==> src/rtl/serial_add_pkg.sv <==
// Shared types and helpers for the bit-serial adder controller.
package serial_add_pkg;

    typedef enum logic [1:0] {
        StIdle = 2'd0,
        StRun  = 2'd1,
        StDone = 2'd2
    } state_e;

    // Counter width: max(1, clog2(width)) so WIDTH=1 still gets a one-bit counter.
    function automatic int unsigned cnt_width(input int unsigned width);
        if (width <= 1) begin
            return 1;
        end
        return $clog2(width);
    endfunction

endpackage

==> src/rtl/FullAdderOneBit.sv <==
// Purely combinational one-bit full adder.
module FullAdderOneBit (
    input  logic a,
    input  logic b,
    input  logic c_in,
    output logic sum,
    output logic c_out
);

    assign sum   = a ^ b ^ c_in;
    assign c_out = (a & b) | (c_in & (a ^ b));

endmodule

==> src/rtl/serial_adder_ctrl.sv <==
// Bit-serial WIDTH-bit adder: one full adder sequenced LSB-first over WIDTH cycles,
// with valid/ready handshakes on the operand and result sides.
module serial_adder_ctrl
    import serial_add_pkg::*;
#(
    parameter int unsigned WIDTH = 8
) (
    input  logic             clk,
    input  logic             rst_n,
    input  logic             in_valid,
    output logic             in_ready,
    input  logic [WIDTH-1:0] a,
    input  logic [WIDTH-1:0] b,
    input  logic             c_in,
    output logic             out_valid,
    input  logic             out_ready,
    output logic [WIDTH-1:0] sum,
    output logic             c_out
);

    localparam int unsigned     CntW    = cnt_width(WIDTH);
    localparam logic [CntW-1:0] CntLast = CntW'(WIDTH - 1);

    state_e            state_q, state_d;
    logic [WIDTH-1:0]  shift_a_q, shift_a_d;
    logic [WIDTH-1:0]  shift_b_q, shift_b_d;
    logic [WIDTH-1:0]  sum_sr_q, sum_sr_d;
    logic [WIDTH-1:0]  sum_q, sum_d;
    logic              c_out_q, c_out_d;
    logic              carry_q, carry_d;
    logic [CntW-1:0]   cnt_q, cnt_d;
    logic              fa_sum;
    logic              fa_cout;

    FullAdderOneBit u_fa (
        .a     (shift_a_q[0]),
        .b     (shift_b_q[0]),
        .c_in  (carry_q),
        .sum   (fa_sum),
        .c_out (fa_cout)
    );

    always_comb begin
        state_d   = state_q;
        shift_a_d = shift_a_q;
        shift_b_d = shift_b_q;
        sum_sr_d  = sum_sr_q;
        sum_d     = sum_q;
        c_out_d   = c_out_q;
        carry_d   = carry_q;
        cnt_d     = cnt_q;

        unique case (state_q)
            StIdle: begin
                if (in_valid) begin
                    shift_a_d = a;
                    shift_b_d = b;
                    carry_d   = c_in;
                    cnt_d     = '0;
                    state_d   = StRun;
                end
            end
            StRun: begin
                shift_a_d = shift_a_q >> 1;
                shift_b_d = shift_b_q >> 1;
                // New bit enters at the MSB; written this way so WIDTH=1 needs no special case.
                sum_sr_d            = sum_sr_q >> 1;
                sum_sr_d[WIDTH-1]   = fa_sum;
                carry_d             = fa_cout;
                cnt_d               = cnt_q + CntW'(1);
                if (cnt_q == CntLast) begin
                    sum_d   = sum_sr_d;
                    c_out_d = fa_cout;
                    state_d = StDone;
                end
            end
            StDone: begin
                if (out_ready) begin
                    state_d = StIdle;
                end
            end
            default: state_d = StIdle;
        endcase
    end

    always_ff @(posedge clk) begin
        if (!rst_n) begin
            state_q   <= StIdle;
            shift_a_q <= '0;
            shift_b_q <= '0;
            sum_sr_q  <= '0;
            sum_q     <= '0;
            c_out_q   <= 1'b0;
            carry_q   <= 1'b0;
            cnt_q     <= '0;
        end else begin
            state_q   <= state_d;
            shift_a_q <= shift_a_d;
            shift_b_q <= shift_b_d;
            sum_sr_q  <= sum_sr_d;
            sum_q     <= sum_d;
            c_out_q   <= c_out_d;
            carry_q   <= carry_d;
            cnt_q     <= cnt_d;
        end
    end

    // Handshake outputs depend on the state register only.
    assign in_ready  = (state_q == StIdle);
    assign out_valid = (state_q == StDone);
    assign sum       = sum_q;
    assign c_out     = c_out_q;

endmodule

==> config.mk <==
export PLATFORM = ihp-sg13g2
export DESIGN_NAME = serial_adder_ctrl
export DESIGN_NICKNAME = d
export VERILOG_FILES = /design/src/rtl/serial_add_pkg.sv /design/src/rtl/FullAdderOneBit.sv /design/src/rtl/serial_adder_ctrl.sv
export SDC_FILE = /design/constraint.sdc
export NUM_CORES = 1
export LEC_CHECK = 0
export ABC_AREA = 1
export BUFFER_PORTS_ARGS = -buffer_cell sg13g2_buf_2
export CAP_MARGIN = 20
export CELL_PAD_IN_SITES_DETAIL_PLACEMENT = 1
export CELL_PAD_IN_SITES_GLOBAL_PLACEMENT = 1
export CORE_MARGIN = 20
export CORE_UTILIZATION = 40
export DETAILED_ROUTE_END_ITERATION = 12
export GPL_TIMING_DRIVEN = 0
export PLACE_DENSITY_LB_ADDON = 0.1
export SYNTH_ARGS = -nofsm -noshare
export SYNTH_HDL_FRONTEND = slang
export SYNTH_SLANG_ARGS = --single-unit
export TNS_END_PERCENT = 100
==> constraint.sdc <==
create_clock -name clk -period 2.1 [get_ports clk]
set_input_delay 0.42 -clock clk [delete_from_list [all_inputs] [get_ports clk]]
set_output_delay 0.42 -clock clk [all_outputs]
set_load 0.02 [all_outputs]
==> impl_metrics.yaml, run 1 <==
run_status:
  status: "complete, no violations"
cts:
  htreeDepth: 3
  postCtsHoldBufs: 0
  cts_buffers: 9
  cts_max_path_buffers: 2
  cts.clk_slew.worst_paths_ns: 0.04
  cts_repair_resize_count: 0
  cts_setup_buffers: 0
  clkSinkCount: 38
  root_buffer: "buf_4"
  cts_tree: "built"
  clock_latency_ns: 0.23
place:
  port_buffers: 30
  dp_hpwl_mm: 5.11
  place_congestion: 0.487
drt:
  avgRoutedWirePerCell_um: 22.8
  detail-route-antenna-nets: 0
  dr.first_iter.drc_count: 61
  firstDrtPassIters: 4
  vias: 1519
  viasPerCell: 5.33
  drc: 0
  wl_mm: 6.50
pwr:
  p_sw_mw: 0.256
  pwr-share-comb: 0.084
  p_int_mw: 1.24
  p_per_area_nw_per_um2: 379
  p_sw_frac: 0.171
  peakVddDrop_v: 0.00457
  power_frac_clock: 0.215
  seqPwrFrac: 0.701
  p_leak_nw: 201
global_routing:
  grt_pass1_vias: 1660
  grt_max_degree: 9
  grt.overflow.total: 0
  grt_usage: 0.0592
  grt_pass1_wl_mm: 10.6
  grt_antenna_before_repair: 0
yosys:
  netlist_instances: 196
  ys_warn_count: 1
  seq_area_frac_synth: 0.584
  syn_area_um2: 3190
  synth_area_leaders: "dfrbpq_1 58%, a21oi_1 14%, o21ai_1 9.4%, nor2b_1 4.0%, inv_1 3.6%"
  synth_cell_type_count: 20
  synth_top_area_frac: 0.584
  syn_avg_cell_area_um2: 16.3
  yosysTopAreaCell: "dfrbpq_1"
  ys_ff_latch: 38
sta:
  whs_ns: 0.288
  setup_tns_ns: 0
  drv_fanout: 0
  timing.fmax_mhz: 865
  maxSlewViolCount: 0
  timing_hold_violations_final: 0
  period_needed_ns: 1.16
  tightestPinTransition_ns: 0.253
  fin_crit_sh: 0.550
  setup_viol: 0
  rsz0062_at_grt: "no"
  slew_headroom: 0.899
  fin_skew_ns: 0.00474
die:
  die_area_um2: 16700
  core_um2: 7380
  tap_cells: 0
  die_y_um: 129
  initial_core_util: 0.431
  fp.dieW_um: 129
  ios: 32
  rows: 22
worst_setup_path:
  crit_required_ns: 2.20
  startpoint_type: "register"
  worstPathCellList: "nand2_2 -> nor2_2 -> inv_2 -> buf_4 -> buf_1 -> o21ai_1 -> a21oi_1"
  crit_type: "reg2reg"
  path_max_fanout: 8
  cpMaxStageDelayCell: "dfrbpq_1"
  critPathMaxStageDelay_ns: 0.23
  critPathTopFamily: "simple AND/OR/NAND/NOR gates"
  critPathBufInv: 3
  endpoint_kind: "register"
  cp_data_arrival_time_ns: 1.26
flow_run:
  maxCapViolations: 0
final_layout:
  drive_above_1_share: 0.161
  layout.nets: 306
  fillers: 532
  num_antenna_cells: 0
  area_growth_pct: 23.9
hold_path:
  worstHoldPathType: "reg2reg"
cells in the mapped netlist (all sizes together):
| master | n |
|---|---|
| tiehi | 1 |
| nor3 | 3 |
| or2 | 1 |
| nand3 | 1 |
| o21ai | 33 |
| buf | 12 |
| nor2 | 9 |
| inv | 23 |
| a21oi | 48 |
| a22oi | 2 |
| nand2b | 1 |
| nor2b | 14 |
| xor2 | 1 |
| dfrbpq | 38 |
| nand2 | 9 |
per-stage QoR:
stage	worst slack [ns]	std cells	area (um2)	utilization	power [mW]
floorplan	1.07	233	3450	-	1.13
global placement	0.833	263	3730	0.505	1.17
detailed placement	0.676	274	3810	0.515	1.18
CTS	0.917	285	3950	0.535	1.51
global route	0.789	285	3950	0.535	1.56
finish	0.944	285	3950	0.535	1.50
cells by family after synthesis:
logic type,Yosys count,share of synthesized area
AO/OA/AOI/OAI,83,0.237
AND/OR/NAND/NOR,38,0.100
buffers and inverters,35,0.0712
other,1,0.00228
XOR/XNOR,1,0.00456
flip-flops,38,0.584
cells in the final DEF (no fill, tap or decap):
master	count
a21oi_1	48
a22oi_1	2
buf_1	20
buf_2	32
buf_4	10
dfrbpq_1	38
inv_1	23
inv_2	2
nand2_1	8
nand2_2	1
nand2b_1	1
nand3_1	1
nor2_1	8
nor2_2	1
nor2b_1	14
nor3_1	3
o21ai_1	33
or2_1	1
tiehi	38
xor2_1	1
cell type report:
type,count,area [um2],share of cell area
Inverter,23,129,0.0326
Multi-Input combinational cell,122,1090,0.276
Tie cell,38,276,0.0699
Timing Repair Buffer,41,352,0.0892
Sequential cell,38,1860,0.472
Clock inverter,2,10.9,0.00276
Buffer,12,98.0,0.0248
Clock buffer,9,131,0.0331
power groups by stage:
stage / clock network (mW) / registers [mW] / logic (mW)
detailed placement: 0 / 1.06 / 0.124
global route: 0.363 / 1.05 / 0.144
floorplan: 0 / 1.05 / 0.0822
finish: 0.322 / 1.05 / 0.126
global placement: 0 / 1.06 / 0.115
CTS: 0.334 / 1.05 / 0.126
tightest hold or removal path: stages, from the launching register on:
cell and delay [ns]:
dfrbpq_1 0.18, inv_1 0.03, a21oi_1 0.05
path summary, 6_finish.rpt:
check                                             start             endpoint  slack [ns]  depth (start not counted)
worst max register to register  state_q[0]$_SDFFE_PN0P_  sum[6]$_SDFFE_PN0P_        0.94                          7
worst max-delay path            state_q[0]$_SDFFE_PN0P_  sum[6]$_SDFFE_PN0P_        0.94                          7
worst min register to register      sum[2]$_SDFFE_PN0P_  sum[2]$_SDFFE_PN0P_        0.29                          2
worst min-delay path                sum[2]$_SDFFE_PN0P_  sum[2]$_SDFFE_PN0P_        0.29                          2
registers in the layout, summed over array words and instances (netlist names):
| signal | flops |
|---|---|
| state_q | 2 |
| sum | 8 |
| shift_b_q | 8 |
| sum_sr_q | 7 |
| shift_a_q | 8 |
| carry_q | 1 |
| cnt_q | 3 |
| c_out | 1 |
per-layer routing:
metal   track usage  wire, um  part of all wire
Metal5            0         0                 0
Metal2        0.156      3620              0.56
Metal4            0       133             0.020
Metal3       0.0889      2750              0.42
(Power assumes the default switching activity.)
==> run 2, diff against run 1 <==
- clock period: 2.1 -> 1.1 ns (I/O delays scaled with it)
==> impl_metrics.yaml, run 2 (same netlist as run 1, synthesis figures left out) <==
die:
  die_y_um: 129
  die_area_um2: 16700
  rows: 22
  tap_cells: 0
  initial_core_util: 0.431
  fp.dieW_um: 129
  ios: 32
  core_um2: 7380
worst_setup_path:
  crit_required_ns: 1.20
  cp_data_arrival_time_ns: 1.11
  worstPathCellList: "nand2_2 -> buf_1 -> buf_1 -> a21oi_1 -> a21oi_1"
  crit_type: "reg2reg"
  path_max_fanout: 8
  endpoint_kind: "register"
  critPathTopFamily: "buffers and inverters"
  cpMaxStageDelayCell: "dfrbpq_1"
  critPathBufInv: 2
  startpoint_type: "register"
  critPathMaxStageDelay_ns: 0.24
pwr:
  p_int_mw: 2.37
  power_frac_clock: 0.216
  p_per_area_nw_per_um2: 719
  seqPwrFrac: 0.698
  p_leak_nw: 198
  pwr-share-comb: 0.086
  peakVddDrop_v: 0.00899
  p_sw_frac: 0.173
  p_sw_mw: 0.495
drt:
  wl_mm: 6.65
  top_layer_used: "Metal4"
  wl_metal4_um: 110
  avgRoutedWirePerCell_um: 23.0
  firstDrtPassIters: 4
  viasPerCell: 5.30
  wl_metal3_mm: 2.79
  metal2Wirelength_mm: 3.74
  drc: 0
  detail-route-antenna-nets: 0
  vias: 1531
  dr.first_iter.drc_count: 71
global_routing:
  grt_pass1_wl_mm: 10.7
  grt_antenna_before_repair: 0
  grt_max_degree: 9
  grt_pass1_vias: 1673
  grt_usage: 0.0601
  grt.overflow.total: 0
cts:
  htreeDepth: 3
  cts_buffers: 9
  clkSinkCount: 38
  cts_tree: "built"
  clock_latency_ns: 0.23
  postCtsHoldBufs: 0
  cts_max_path_buffers: 2
  cts.clk_slew.worst_paths_ns: 0.05
  root_buffer: "buf_4"
sta:
  rsz0062_at_grt: "no"
  drv_fanout: 0
  maxSlewViolCount: 0
  setup_ws_ns: 0.0902
  timing.fmax_mhz: 990
  fin_skew_ns: 0.00742
  tightestPinTransition_ns: 0.180
  timing_hold_violations_final: 0
  fin_crit_sh: 0.918
  slew_headroom: 0.928
  setup_viol: 0
  whs_ns: 0.187
  period_needed_ns: 1.01
  setup_tns_ns: 0
place:
  dp_cells: 274
  port_buffers: 30
  place_congestion: 0.487
  pre_cts_ws_ns: -0.124
  dp_hpwl_mm: 5.11
final_layout:
  layout.cells.non_filler: 289
  num_antenna_cells: 0
  area_growth_pct: 25.1
  mostFrequentLayoutCells: "48 x a21oi_1, 38 x dfrbpq_1, 38 x tiehi"
  final_common_cell: "a21oi_1"
  fin_util: 0.540
  drive_above_1_share: 0.176
  layout.nets: 310
flow_run:
  maxCapViolations: 0
hold_path:
  worstHoldPathType: "in2reg"
run_status:
  status: "complete, no violations"
## run 2: stage by stage
stage                     power [mW]  instance area, um2
after floorplan                 2.17                3450
after global placement          2.24                3730
after detailed placement        2.26                3810
after CTS                       2.88                3960
after global routing            2.98                3990
final                           2.87                3990
## run 2: power by group through the flow
stage                     registers [mW]  logic [mW]  clock network (mW)
after floorplan                     2.01       0.157                   0
after global placement              2.02       0.220                   0
after detailed placement            2.02       0.238                   0
after CTS                           2.00       0.242               0.637
after global routing                2.00       0.281               0.693
final                               2.00       0.247               0.619
## run 2: final timing paths
path                          endpoint  depth (start not counted)  slack [ns]               startpoint
max          shift_a_q[3]$_SDFFE_PN0P_                          5        0.09  state_q[0]$_SDFFE_PN0P_
min          shift_a_q[7]$_SDFFE_PN0P_                          3        0.19                     a[7]
max reg2reg  shift_a_q[3]$_SDFFE_PN0P_                          5        0.09  state_q[0]$_SDFFE_PN0P_
min reg2reg        sum[2]$_SDFFE_PN0P_                          2        0.29      sum[2]$_SDFFE_PN0P_
## run 2: worst register-to-register path, stage by stage (launching register included)
cell      delay, ns
dfrbpq_1       0.24
nand2_2        0.11
buf_1          0.13
buf_1          0.17
a21oi_1        0.14
a21oi_1        0.10
## run 2: final cells by class
| type | instances | area (um2) |
|---|---|---|
| fillers | 530 | 3400 |
| flip-flops and latches | 38 | 1860 |
| multi-input cells | 122 | 1090 |
| repair buffers | 45 | 390 |
| tie cells | 38 | 276 |
| clock buffers | 9 | 131 |
| inverters | 23 | 129 |
| plain buffers | 12 | 98.0 |
| clock inverters | 2 | 10.9 |
## run 2: repair_timing
action	in CTS	in global routing
pin swaps	2	3
setup endpoints to repair	17	15
resized for setup	0	5
cloned	0	0
setup buffers	2	2
## run 2: per-layer routing
layer | global-route usage | vias to the layer above
Metal3 | 0.0902 | 27
Metal4 | 0 | 0
Metal1 | - | 831
Metal2 | 0.158 | 673
Metal5 | 0 | -
==> run 3, diff against run 2 <==
- CORE_UTILIZATION: 40 -> 45
- SYNTH_HIERARCHICAL: unset -> 1
==> impl_metrics.yaml, run 3 <==
yosys:
  syn_avg_cell_area_um2: 15.7
  yosys-top-cells-count: "38 x dfrbpq_1, 37 x nor2_1, 25 x o21ai_1"
  synth_cell_type_count: 24
  ys_ff_latch: 38
  synth_top_area_frac: 0.512
  ys.flop_type: "dfrbpq_1"
  synth_area_leaders: "dfrbpq_1 51%, nor2_1 7.4%, o21ai_1 6.2%, nor2b_1 5.2%, nor3_2 4.5%"
  netlist_instances: 232
  ys_warn_count: 4
  syn_area_um2: 3630
  yosys.cell_count.top_type: "dfrbpq_1"
  yosysTopAreaCell: "dfrbpq_1"
  seq_area_frac_synth: 0.512
worst_setup_path:
  startpoint_type: "register"
  reg2reg_depth: 8
  path_max_fanout: 8
  timing.rr.start: "state_q[0]$_SDFFE_PN0P_"
  critPathMaxStageDelay_ns: 0.23
  worstPathCellList: "inv_4 -> nor2_2 -> buf_4 -> buf_8 -> buf_2 -> nand3_1 -> nand2_1 -> nor2_1"
  cp_data_arrival_time_ns: 1.13
  r2r-end: "sum[0]$_SDFFE_PN0P_"
  cpMaxStageDelayCell: "dfrbpq_2"
  cp-endpoint: "sum[0]$_SDFFE_PN0P_"
  crit_type: "reg2reg"
  r2r_slack_ns: 0.07
  startpoint: "state_q[0]$_SDFFE_PN0P_"
  crit_required_ns: 1.21
  endpoint_kind: "register"
sta:
  timing.fmax_mhz: 975
  setup_tns_ns: 0
  tightestPinTransition_ns: 0.212
  period_needed_ns: 1.03
  timing_hold_violations_final: 0
  drv_fanout: 0
  rsz0062_at_grt: "no"
  slew_headroom: 0.916
  fin_skew_ns: 0.00444
  maxSlewViolCount: 0
  fin_crit_sh: 0.933
  setup_viol: 0
  whs_ns: 0.186
cts:
  root_buffer: "buf_4"
  cts_buffers: 9
  cts.clk_slew.worst_paths_ns: 0.04
  cts_max_path_buffers: 2
  htreeDepth: 3
  clock_latency_ns: 0.22
  clkSinkCount: 38
  cts_tree: "built"
pwr:
  p_total_mw: 2.98
  p_per_area_nw_per_um2: 664
  p_leak_nw: 196
  peakVddDrop_v: 0.00625
die:
  ios: 32
  tap_cells: 0
  initial_core_util: 0.468
  die_area_um2: 16900
  rows: 23
  core_um2: 7760
  die_y_um: 130
  fp.dieW_um: 130
global_routing:
  grt_pass1_vias: 1815
  grt_max_degree: 9
  grt_usage: 0.0621
  grt_pass1_wl_mm: 11.7
  grt.overflow.total: 0
  grt_antenna_before_repair: 0
final_layout:
  num_antenna_cells: 0
  final_area_um2: 4480
  drive_above_1_share: 0.269
  mostFrequentLayoutCells: "38 x buf_2, 38 x tiehi, 37 x nor2_1"
  layout.nets: 345
  area_growth_pct: 23.3
hold_path:
  worstHoldPathType: "in2reg"
  whs_path_depth: 3
place:
  dp_hpwl_mm: 5.60
  post_dp_cell_area_um2: 4270
  place_congestion: 0.512
  port_buffers: 30
run_status:
  status: "complete, no violations"
drt:
  wl_mm: 7.16
  detail-route-antenna-nets: 0
  vias: 1623
  avgRoutedWirePerCell_um: 22.1
  dr.first_iter.drc_count: 61
  drc: 0
  viasPerCell: 5.01
  firstDrtPassIters: 4
flow_run:
  maxCapViolations: 0
==> run 3: cell types whose count changed after synthesis, moves of 3 or more <==
| cell | change |
|---|---|
| a21oi_1 | -34 |
| nor2_1 | +29 |
| nor2b_2 | +8 |
| buf_1 | -7 |
| o21ai_1 | -8 |
| nor2b_1 | +7 |
| nand2_1 | +14 |
| buf_8 | +3 |
| nor3_2 | +10 |
| inv_1 | -6 |
| nand3_1 | +11 |
==> run 3: power breakdown <==
| group | switching [mW] | total [mW] | internal [mW] |
|---|---|---|---|
| registers | 0.0320 | 2.00 | 1.96 |
| clock network | 0.327 | 0.633 | 0.305 |
| logic | 0.182 | 0.346 | 0.164 |
==> run 3: what timing repair did <==
action / in CTS / in global routing
pin swaps: 0 / 1
resized for setup: 13 / 6
hold endpoints to repair: 0 / 0
endpoints found under the setup margin: 26 / 22
hold buffers: 0 / 0
setup buffers: 0 / 1
==> run 3: area by class of cell <==
cell class,count,area (um2)
fillers,546,3280
flip-flops and latches,38,1870
multi-input cells,163,1490
repair buffers,44,434
tie cells,38,276
plain buffers,12,165
clock buffers,9,131
inverters,18,107
clock inverters,2,10.9
==> run 3: worst min-delay path by stage <==
stage,start,end,slack (ns)
detailed placement,sum_sr_q[1]$_SDFFE_PN0P_,sum_sr_q[1]$_SDFFE_PN0P_,0.29
global route,a[7],shift_a_q[7]$_SDFFE_PN0P_,0.18
CTS,b[7],shift_b_q[7]$_SDFFE_PN0P_,0.17
floorplan,sum_sr_q[6]$_SDFFE_PN0P_,sum_sr_q[6]$_SDFFE_PN0P_,0.27
finish,b[7],shift_b_q[7]$_SDFFE_PN0P_,0.19
global placement,sum_sr_q[6]$_SDFFE_PN0P_,sum_sr_q[6]$_SDFFE_PN0P_,0.28
==> run 3: cells by family after synthesis <==
| group | synth area share |
|---|---|
| and+or+nand+nor | 0.305 |
| other | 0.00200 |
| DFF | 0.512 |
| AOI/OAI and AO/OA | 0.101 |
| buffers and inverters | 0.0749 |
| xor gates and xnor gates | 0.00400 |
==> run 3: stage by stage <==
stage	std cells	utilization	setup WS, ns
after floorplan	269	-	0.275
after CTS	323	0.573	0.0141
after detailed placement	312	0.550	-0.334
after global routing	324	0.577	0.000308
after global placement	299	0.538	0.107
final	324	0.577	0.0739
==> run 3: metal layers <==
layer	GRT usage	routed length (um)	vias up
Metal5	0	0	-
Metal3	0.0945	3020	5
Metal2	0.163	4110	696
Metal4	0	27	0
Metal1	-	-	922
==> run 3: worst max-delay path: cells and delay by family (launching register included) <==
family / cells / cell delay (ns)
buffers and inverters: 4 / 0.41
and+or+nand+nor: 4 / 0.29
DFF: 1 / 0.23
